## src/rtl/packet_arbiter_pkg.sv

```systemverilog
// packet_arbiter_pkg: state encoding and width helpers shared by the arbiter files
package packet_arbiter_pkg;
  typedef enum logic [1:0] {ST_IDLE, ST_BUSY, ST_FLUSH} state_t;
  function automatic int sbits(input int n);
    return n > 1 ? $clog2(n) : 1;
  endfunction
  function automatic int lbits(input int m);
    return m > 0 ? $clog2(m + 1) : 1;
  endfunction
endpackage

```

## src/rtl/packet_arbiter_rr_pick.sv

```systemverilog
// packet_arbiter_rr_pick: combinational round-robin picker, first requester after prev wins
module packet_arbiter_rr_pick
  import packet_arbiter_pkg::*;
#(
  parameter int NPORTS = 4,
  localparam int SBITS = sbits(NPORTS)
) (
  input  logic [NPORTS-1:0] req,
  input  logic [SBITS-1:0]  prev,
  output logic [SBITS-1:0]  gnt,
  output logic              vld
);
  always_comb begin
    gnt = prev;
    vld = |req;
    // descending scan so the nearest port after prev is the final assignment
    for (int i = NPORTS; i >= 1; i--)
      if (req[(int'(prev) + i) % NPORTS]) gnt = SBITS'((int'(prev) + i) % NPORTS);
  end
endmodule

```

## src/rtl/packet_arbiter.sv

```systemverilog
// packet_arbiter: round-robin packet-granular mux of N streams onto one packet_fifo write port,
// with a max-length watchdog that drops over-long packets and flushes their tail.
module packet_arbiter
  import packet_arbiter_pkg::*;
#(
  parameter int NPORTS = 4,
  parameter int WIDTH = 8,
  parameter int MAXLEN = 64,
  localparam int SBITS = sbits(NPORTS),
  localparam int LBITS = lbits(MAXLEN)
) (
  input  logic                    clock,
  input  logic                    reset,
  input  logic [NPORTS-1:0]       s_tvalid,
  output logic [NPORTS-1:0]       s_tready,
  input  logic [NPORTS-1:0]       s_tlast,
  input  logic [NPORTS-1:0]       s_tdrop,
  input  logic [NPORTS*WIDTH-1:0] s_tdata,
  output logic                    m_tvalid,
  input  logic                    m_tready,
  output logic                    m_tlast,
  output logic                    m_tdrop,
  output logic [WIDTH-1:0]        m_tdata,
  output logic [SBITS-1:0]        grant_o,
  output logic                    trunc_o
);
  state_t state_q, state_d;
  logic [SBITS-1:0] grant_q, grant_d, pick_gnt;
  logic [LBITS-1:0] cnt_q, cnt_d;
  logic trunc_q, trunc_d, pick_vld, sv, sl, sd, wd, fire;

  packet_arbiter_rr_pick #(.NPORTS(NPORTS)) u_pick (
    .req(s_tvalid),
    .prev(grant_q),
    .gnt(pick_gnt),
    .vld(pick_vld)
  );

  always_comb begin
    sv = s_tvalid[grant_q];
    sl = s_tlast[grant_q];
    sd = s_tdrop[grant_q] && sv;
    wd = MAXLEN > 0 && int'(cnt_q) == MAXLEN - 1 && !sl;
    fire = sv && m_tready;
    s_tready = '0;
    m_tvalid = 1'b0;
    m_tlast = 1'b0;
    m_tdrop = 1'b0;
    m_tdata = s_tdata[int'(grant_q)*WIDTH +: WIDTH];
    state_d = state_q;
    grant_d = grant_q;
    cnt_d = cnt_q;
    trunc_d = 1'b0;
    case (state_q)
      ST_IDLE: if (pick_vld) begin
        grant_d = pick_gnt;
        state_d = ST_BUSY;
      end
      ST_BUSY: begin
        m_tvalid = sv;
        s_tready[grant_q] = m_tready;
        m_tlast = sl;
        m_tdrop = sd || (wd && sv);
        if (fire) begin
          cnt_d = int'(cnt_q) < MAXLEN ? cnt_q + 1'b1 : cnt_q;
          if (sl || sd) begin
            state_d = ST_IDLE;
            cnt_d = '0;
          end else if (wd) begin
            state_d = ST_FLUSH;
            cnt_d = '0;
            trunc_d = 1'b1;
          end
        end
      end
      ST_FLUSH: begin
        s_tready[grant_q] = 1'b1;
        if (sv && (sl || s_tdrop[grant_q])) state_d = ST_IDLE;
      end
      default: state_d = ST_IDLE;
    endcase
  end

  always_ff @(posedge clock or posedge reset)
    if (reset) begin
      state_q <= ST_IDLE;
      grant_q <= SBITS'(NPORTS - 1);
      cnt_q <= '0;
      trunc_q <= 1'b0;
    end else begin
      state_q <= state_d;
      grant_q <= grant_d;
      cnt_q <= cnt_d;
      trunc_q <= trunc_d;
    end

  assign grant_o = grant_q;
  assign trunc_o = trunc_q;
endmodule

```

## config.mk

```make
export PLATFORM = ihp-sg13g2
export DESIGN_NAME = packet_arbiter
export DESIGN_NICKNAME = d
export VERILOG_FILES = /design/src/rtl/packet_arbiter_pkg.sv /design/src/rtl/packet_arbiter_rr_pick.sv /design/src/rtl/packet_arbiter.sv
export SDC_FILE = /design/constraint.sdc
export NUM_CORES = 1
export LEC_CHECK = 0
export ABC_AREA = 1
export BUFFER_PORTS_ARGS = -buffer_cell sg13g2_buf_1
export CORE_MARGIN = 25
export CORE_UTILIZATION = 48
export CTS_BUF_LIST = sg13g2_buf_4 sg13g2_buf_8 sg13g2_buf_16
export CTS_CLUSTER_DIAMETER = 50
export DETAILED_ROUTE_END_ITERATION = 8
export HOLD_SLACK_MARGIN = 0.06
export MAX_ROUTING_LAYER = Metal4
export PLACE_DENSITY = 0.81
export SYNTH_ARGS = -nofsm -noshare
export SYNTH_HDL_FRONTEND = slang
export SYNTH_SLANG_ARGS = --single-unit
```

## constraint.sdc

```tcl
create_clock -name clock -period 1.5 [get_ports clock]
set_input_delay 0.3 -clock clock [delete_from_list [all_inputs] [get_ports clock]]
set_output_delay 0.3 -clock clock [all_outputs]
set_load 0.03 [all_outputs]
```

==> results_dict.tcl, run 1 <==
set metrics [dict create \
    finalCritPeriodShare 0.941 \
    nets 299 \
    fin_worst_skew_ns 0.00489 \
    period_minus_slack_ns 1.41 \
    leakage_nw 89.3 \
    drive_gt1_frac 0.136 \
    crit_chain "nand3_1 -> nor2_2 -> nand2_2 -> nor2_1 -> nand3_1 -> a21oi_1 -> buf_2" \
    grt_pass1_vias 1363 \
    core_area_um2 3920 \
    grt_usage 0.0800 \
    synth_nets 219 \
    mostFrequentLayoutCell "buf_1" \
    fillers 245 \
    netlist_area_um2 2060 \
    crit_fanout 4 \
    io_pins 65 \
    die_y_um 115 \
    routedWlPerCell_um 22.4 \
    worst_pin_slew_ns 0.228 \
    cts_buffers 3 \
    final_antenna_net_count 0 \
    drc 0 \
    cts_root_buf "buf_4" \
    syn-mean-instance-area_um2 12.0 \
    cp.arrival_ns 1.11 \
    cts_sinks 12 \
    slew_viol_final 0 \
    grt_remaining_overflow 0 \
    status "finished clean" \
    tapcell.inserted 0 \
    drt_iter0_markers 52 \
    yosysSeqAreaShare 0.286 \
    synthToLayoutAreaGrowth_pct 25.9 \
    required_ns 1.20 \
    drv_fanout 0 \
    ir_drop_mv 15.6 \
    setup_viol 0 \
    diodes 0 \
    cap_violations 0 \
    path_clk_slew_ns 0.04 \
    cpMaxStageDelayCell "dfrbpq_2" \
    grt_pass1_wl_um 8860 \
    cts_tree "built" \
    die_area_um2 13300 \
    hpwl_um 4970 \
    tns_ns 0 \
    holdWs_ns 0.320 \
    gp_congestion 0.606 \
    start_kind "flop" \
    dr.pass1.iters 4 \
    finalHoldViolCount 0 \
    yosys_warnings 1 \
    fin_util 0.661 \
    cts_buffer_depth 2 \
    max_freq_mhz 708 \
    fp.dieW_um 115 \
    p_total_mw 2.20 \
    cts_hold_buf 0 \
    final_cell_mix "74 x buf_1, 40 x nand2_1, 21 x inv_1" \
    crit_type "reg -> out" \
    synth-main-ff-cell "dfrbpq_1" \
    ys_ff_latch 12 \
    port_buffers 64 \
    start_util 0.525 \
    hold_class "reg -> reg" \
    clock_latency_ns 0.17 \
    wl_um 5590 \
    grt_max_degree 9 \
    vias_per_cell 5.31 \
    synthCells 172 \
    antenna_found_initial 0 \
    crit_top_cell "nand3_1" \
    power_density_nw_per_um2 850 \
    slowest_delay_ns 0.20 \
    synth_cell_types 22 \
    rows 16 \
    cp-end-kind "output port" \
    slew_headroom 0.909 \
    htree_levels 1 \
    vias 1328 \
]
==> cell usage after synthesis (2+ instances only) <==
library cell | n | area share
nor2_1 | 13 | 0.046
nand2_1 | 41 | 0.14
nor2b_1 | 6 | 0.026
nor2_2 | 7 | 0.037
dfrbpq_1 | 12 | 0.29
xnor2_1 | 5 | 0.035
buf_16 | 2 | 0.044
a22oi_1 | 15 | 0.079
nand3_1 | 11 | 0.049
o21ai_1 | 9 | 0.040
a21oi_1 | 2 | 0.0088
nand2_2 | 11 | 0.058
nor3_1 | 3 | 0.013
inv_1 | 21 | 0.056
nand4_1 | 7 | 0.037
==> cell families after synthesis <==
logic type | Yosys count | share of synthesized area
compound gates | 27 | 0.135
xor+xnor | 6 | 0.0423
buf+inv | 25 | 0.112
simple gates | 102 | 0.425
flops | 12 | 0.286
==> metrics by stage <==
step	cell area, µm²	setup slack (ns)	cells
floorplan	2060	0.0717	172
global placement	2510	0.145	244
detailed placement	2510	0.108	244
CTS	2550	0.0246	247
global route	2590	-0.00160	250
finish	2590	0.0879	250
==> critical path, delay by kind of cell (launching register included) <==
family	cells	cell delay [ns]
buffers and inverters	1	0.13
AOI/OAI and AO/OA	1	0.09
and+or+nand+nor	5	0.51
DFF	1	0.20
==> area by class of cell <==
type | count | area (µm²) | area share
Clock buffer | 3 | 43.5 | 0.0168
Inverter | 23 | 140 | 0.0539
Multi-Input combinational cell | 135 | 1250 | 0.481
Sequential cell | 12 | 597 | 0.230
Timing Repair Buffer | 77 | 564 | 0.218
==> final timing paths <==
kind / cells after the start / start / endpoint / slack [ns]
setup / recovery: 7 / cnt_q[1]$_DFFE_PP0P_ / m_tdrop / 0.09
min in group asynchronous: 2 / reset / grant_o[1]$_DFFE_PP1P_ / 0.42
max in group asynchronous: 3 / reset / cnt_q[3]$_DFFE_PP0P_ / 0.79
hold reg to reg: 2 / cnt_q[1]$_DFFE_PP0P_ / cnt_q[1]$_DFFE_PP0P_ / 0.32
setup reg to reg: 10 / grant_o[0]$_DFFE_PP1P_ / cnt_q[3]$_DFFE_PP0P_ / 0.24
hold / removal: 2 / cnt_q[1]$_DFFE_PP0P_ / cnt_q[1]$_DFFE_PP0P_ / 0.32
==> sequential cells by signal, indices dropped and copies added, names as in the netlist <==
name     flops
cnt_q        7
grant_o      2
state_q      2
trunc_o      1
==> what timing repair did <==
item	4_1_cts	5_1_grt
pin swaps	0	3
endpoints found under the setup margin	2	6
gates cloned	0	0
setup buffers	0	3
resized for setup	2	7
==> per-layer routing <==
layer / wire [µm] / vias to the layer above / track usage
Metal1: - / 736 / -
Metal3: 1880 / 22 / 0.0723
Metal5: 0 / - / -
Metal2: 3550 / 570 / 0.168
Metal4: 165 / 0 / 0.00169
==> power breakdown <==
part           switching, mW  total [mW]  internal [mW]
Sequential            0.0766       0.686          0.610
Clock                 0.0633       0.137         0.0735
Combinational          0.925        1.38          0.454
Total                   1.06        2.20           1.14
(Power assumes the default switching activity.)
==> run 2, diff against run 1 <==
CTS_BUF_LIST = sg13g2_buf_16   (was sg13g2_buf_4 sg13g2_buf_8 sg13g2_buf_16)
GPL_TIMING_DRIVEN = 1   (was not set)
==> run 2 against run 1 <==
Sequential cell count is the same; power grew 11%; sequential share of layout area shrank 0.92 points; first-iteration DRC count grew 46%; wire length grew 1.4%; combinational power is essentially flat; final area grew 2.9%; cell count shrank 0.40%; critical path depth is the same; largest power group unchanged.
==> results_dict.tcl, run 2 (synthesis results as in run 1) <==
set metrics [dict create \
    status "finished clean" \
    cts_hold_buf 0 \
    routedWlPerCell_um 22.8 \
    grt_max_degree 9 \
    clock_latency_ns 0.12 \
    cts_root_buf "buf_16" \
    dr_wl_metal3_um 1900 \
    grt_usage 0.0817 \
    metal2_usage 0.172 \
    drv_fanout 0 \
    core_area_um2 3920 \
    drc 0 \
    period_minus_slack_ns 1.40 \
    fp.dieW_um 115 \
    required_ns 1.20 \
    dp.cells 244 \
    path_clk_slew_ns 0.02 \
    drt_iter0_markers 76 \
    fin_cells 249 \
    min_from "state_q[0]$_DFFE_PP0P_" \
    nets 298 \
    die_area_um2 13300 \
    start_util 0.525 \
    critical_path.endpoint "m_tdrop" \
    wl_um 5670 \
    vias 1335 \
    grt_pass1_vias 1362 \
    start_kind "flop" \
    fin_worst_skew_ns 0.00145 \
    holdWs_ns 0.315 \
    top_usage_layer "Metal2" \
    vias_per_cell 5.36 \
    metal4_usage 0.00169 \
    place_ws_ns 0.108 \
    crit_fanout 4 \
    max_freq_mhz 715 \
    rows 16 \
    diodes 0 \
    grt_remaining_overflow 0 \
    leakage_nw 86.9 \
    tns_ns 0 \
    drive_gt1_frac 0.116 \
    r2r_end "cnt_q[3]$_DFFE_PP0P_" \
    cts_buffers 3 \
    cap_violations 0 \
    rsz0062_at_grt "no" \
    grt_pass1_wl_um 8880 \
    slew_headroom 0.909 \
    dr_wl_metal4_um 152 \
    fin_util 0.680 \
    slew_viol_final 0 \
    cp-end-kind "output port" \
    worst_pin_slew_ns 0.228 \
    final_cell_mix "73 x buf_1, 41 x nand2_1, 21 x inv_1" \
    hpwl_um 4970 \
    r2r_cells 9 \
    top_register "cnt_q" \
    power_density_nw_per_um2 916 \
    final_antenna_net_count 0 \
    hold_class "reg -> reg" \
    htree_levels 1 \
    grt_use_metal3 0.0738 \
    mostFrequentLayoutCell "buf_1" \
    setup_viol 0 \
    wl_metal2_um 3620 \
    die_y_um 115 \
    io_pins 65 \
    cts_tree "built" \
    cts_buffer_depth 2 \
    cts_sinks 12 \
    gp_congestion 0.606 \
    finalHoldViolCount 0 \
    dr.pass1.iters 4 \
    synthToLayoutAreaGrowth_pct 29.5 \
    r2r_setup_slack_ns 0.21 \
    finalCritPeriodShare 0.932 \
    cp.arrival_ns 1.10 \
    crit_start "cnt_q[1]$_DFFE_PP0P_" \
    antenna_found_initial 0 \
    ir_drop_mv 15.6 \
    crit_type "reg -> out" \
    r2r-start "grant_o[1]$_DFFE_PP1P_" \
    port_buffers 64 \
    largest_register_ffs 7 \
    fin_ws_ns 0.102 \
    tapcell.inserted 0 \
]
==> run 2: cell types whose count changed in the layout (fill, tap and decap cells not counted), sizes merged <==
| cell | change |
|---|---|
| buf | -1 |
==> run 2: power breakdown <==
group          internal [mW]  switching [mW]  total (mW)
clock                  0.291          0.0929       0.384
combinational          0.450           0.924        1.37
sequential             0.604          0.0793       0.683
total                   1.34            1.10        2.44
==> run 2: layer usage <==
layer   up-vias  share of wire
Metal2      578           0.64
Metal1      733              -
Metal5        -              0
Metal3       24           0.33
Metal4        0          0.027
==> run 2: how the worst min path moves through the flow <==
| stage | end | slack (ns) | depth (start not counted) |
|---|---|---|---|
| 2_1_floorplan | state_q[0]$_DFFE_PP0P_ | 0.29 | 2 |
| 3_3_place_gp | state_q[0]$_DFFE_PP0P_ | 0.31 | 2 |
| 3_5_place_dp | state_q[0]$_DFFE_PP0P_ | 0.31 | 2 |
| 4_1_cts | state_q[0]$_DFFE_PP0P_ | 0.32 | 2 |
| 5_1_grt | cnt_q[2]$_DFFE_PP0P_ | 0.34 | 2 |
| 6_report | state_q[0]$_DFFE_PP0P_ | 0.31 | 2 |
==> run 2: layout make-up <==
class	count	area [µm²]
fillers	239	1250
inverters	23	140
clock buffers	3	136
repair buffers	76	557
flip-flops and latches	12	590
multi-input cells	135	1240
==> run 2: stage by stage <==
stage                     cell area, µm²  power [mW]
after floorplan                     2060        1.77
after global placement              2510        2.02
after detailed placement            2510        2.04
after CTS                           2640        2.44
after global routing                2670        2.63
final                               2670        2.44
==> run 2: what timing repair did <==
item                                    in CTS  in global routing
cloned                                       0                  0
endpoints found under the setup margin       1                  3
hold endpoints to repair                     0                  0
resized for setup                            1                  3
pin swaps                                    0                  3
setup buffers                                0                  2
==> run 2: worst max-delay path: stages, from the launching register on <==
cell	delay, ns
dfrbpq_1	0.21
nand3_1	0.16
nor2_2	0.09
nand2_1	0.08
nor2_1	0.08
nand3_1	0.14
a21oi_1	0.09
buf_2	0.13
==> run 3, diff against run 2 <==
RECOVER_POWER = 100   (was not set)
==> run 3 against run 2 <==
Combinational power hardly changed; critical path type unchanged; largest cell class unchanged; global-route usage stayed put; fmax hardly changed; cell count stayed put; register-to-register slack worse by 0.03 ns; sequential power hardly changed; die area stayed put; clock skew stayed put; wire length hardly changed.
==> results_dict.tcl, run 3 (synthesis results as in run 1) <==
set metrics [dict create \
    cts_tree "built" \
    routedWlPerCell_um 22.7 \
    drv_fanout 0 \
    vias 1331 \
    cts_sinks 12 \
    min_path_cells 2 \
    comb_power_share 0.560 \
    clock_latency_ns 0.12 \
    largest_register_ffs 7 \
    drt_iter0_markers 63 \
    period_minus_slack_ns 1.40 \
    diodes 0 \
    rsz0062_at_grt "no" \
    switching_share 0.449 \
    tns_ns 0 \
    fillers 243 \
    core_area_um2 3920 \
    r2r_setup_slack_ns 0.18 \
    fin_worst_skew_ns 0.00145 \
    slew_headroom 0.909 \
    setup_viol 0 \
    r2r-start "grant_o[1]$_DFFE_PP1P_" \
    synthToLayoutAreaGrowth_pct 28.9 \
    vias_per_cell 5.35 \
    crit_fanout 4 \
    dr.pass1.iters 4 \
    nets 298 \
    crit_chain "nand3_1 -> nor2_2 -> nand2_1 -> nor2_1 -> nand3_1 -> a21oi_1 -> buf_2" \
    dr_wl_metal4_um 169 \
    intPower_mw 1.34 \
    power_density_nw_per_um2 914 \
    ir_drop_mv 15.6 \
    clkPwrFrac 0.158 \
    fp.dieW_um 115 \
    gp_congestion 0.606 \
    drc 0 \
    whs_endpoint "state_q[0]$_DFFE_PP0P_" \
    final_cell_mix "74 x buf_1, 43 x nand2_1, 21 x inv_1" \
    finalCritPeriodShare 0.932 \
    leakage_nw 86.5 \
    wl_metal2_um 3600 \
    cts_root_buf "buf_16" \
    r2r_cells 9 \
    hpwl_um 4970 \
    finalHoldViolCount 0 \
    r2r_end "cnt_q[3]$_DFFE_PP0P_" \
    final_antenna_net_count 0 \
    antenna_found_initial 0 \
    cpMaxStageDelayCell "dfrbpq_1" \
    start_kind "flop" \
    required_ns 1.20 \
    slew_viol_final 0 \
    die_y_um 115 \
    status "finished clean" \
    grt_max_degree 9 \
    crit_type "reg -> out" \
    io_pins 65 \
    cp-end-kind "output port" \
    cp.arrival_ns 1.10 \
    wl_um 5660 \
    cts_buffer_depth 2 \
    top_register "cnt_q" \
    drive_gt1_frac 0.100 \
    dr_wl_metal3_um 1900 \
    path_clk_slew_ns 0.02 \
    mostFrequentLayoutCell "buf_1" \
    grt_usage 0.0817 \
    hold_class "reg -> reg" \
    p_total_mw 2.42 \
    grt_remaining_overflow 0 \
    grt_pass1_vias 1362 \
    max_freq_mhz 715 \
    p_switching_mw 1.09 \
    rows 16 \
    port_buffers 64 \
    top_layer "Metal4" \
    grt_pass1_wl_um 8880 \
    worst_pin_slew_ns 0.228 \
    min_from "state_q[0]$_DFFE_PP0P_" \
    start_util 0.525 \
    htree_levels 1 \
    slowest_delay_ns 0.21 \
    crit_top_cell "nand3_1" \
    cap_violations 0 \
    power_frac_seq 0.282 \
    die_area_um2 13300 \
    cts_buffers 3 \
    tapcell.inserted 0 \
]
[run 3: cell count changes in the layout (fill, tap and decap cells not counted)]
cell / previous run / this run
buf_1: 73 / 74
buf_2: 3 / 2
nand2_1: 41 / 43
nand2_2: 11 / 9
nor2_1: 12 / 13
nor2_2: 8 / 7
[run 3: worst max-delay path: cells and delay by family, from the launching register on]
family          cells  cell delay (ns)
compound gates      1             0.09
simple gates        5             0.55
buf+inv             1             0.13
flops               1             0.21
[run 3: final cells by class]
class	instances	area, µm²	share of cell area
clock buffers	3	136	0.0513
flip-flops and latches	12	590	0.222
inverters	23	140	0.0527
multi-input cells	135	1230	0.464
repair buffers	76	555	0.209
[run 3: power by group through the flow]
stage | Sequential, mW | Clock [mW] | Combinational, mW
4_1_cts | 0.682 | 0.388 | 1.37
5_1_grt | 0.699 | 0.400 | 1.52
2_1_floorplan | 0.671 | 0 | 1.10
3_5_place_dp | 0.684 | 0 | 1.36
6_report | 0.684 | 0.384 | 1.36
3_3_place_gp | 0.681 | 0 | 1.34
[run 3: how the worst max path moves through the flow]
stage / endpoint / slack [ns] / startpoint
global route: m_tdrop / 0.02 / cnt_q[1]$_DFFE_PP0P_
global placement: m_tdrop / 0.15 / grant_o[0]$_DFFE_PP1P_
CTS: m_tdrop / 0.009 / grant_o[0]$_DFFE_PP1P_
detailed placement: m_tdrop / 0.11 / grant_o[0]$_DFFE_PP1P_
finish: m_tdrop / 0.10 / cnt_q[1]$_DFFE_PP0P_
floorplan: m_tdrop / 0.07 / grant_o[0]$_DFFE_PP1P_
[run 3: timing repair]
item | 4_1_cts | 5_1_grt
setup endpoints to repair | 1 | 3
hold buffers | 0 | 0
pin swaps | 0 | 3
gates resized for setup | 1 | 3
endpoints found under the hold margin | 0 | 0
setup buffers | 0 | 2
[run 3: metrics by stage]
stage | area, µm² | util | setup slack [ns] | std cells | hold WS, ns
after floorplan | 2060 | - | 0.0717 | 172 | 0.285
after global placement | 2510 | 0.639 | 0.145 | 244 | 0.307
after detailed placement | 2510 | 0.639 | 0.108 | 244 | 0.313
after CTS | 2640 | 0.675 | 0.00938 | 247 | 0.319
after global routing | 2650 | 0.677 | 0.0199 | 249 | 0.340
final | 2650 | 0.677 | 0.102 | 249 | 0.315
[run 3: per-layer routing]
metal | up-vias | global-route usage
Metal1 | 733 | -
Metal2 | 578 | 0.172
Metal3 | 20 | 0.0738
Metal4 | 0 | 0.00169
Metal5 | - | -
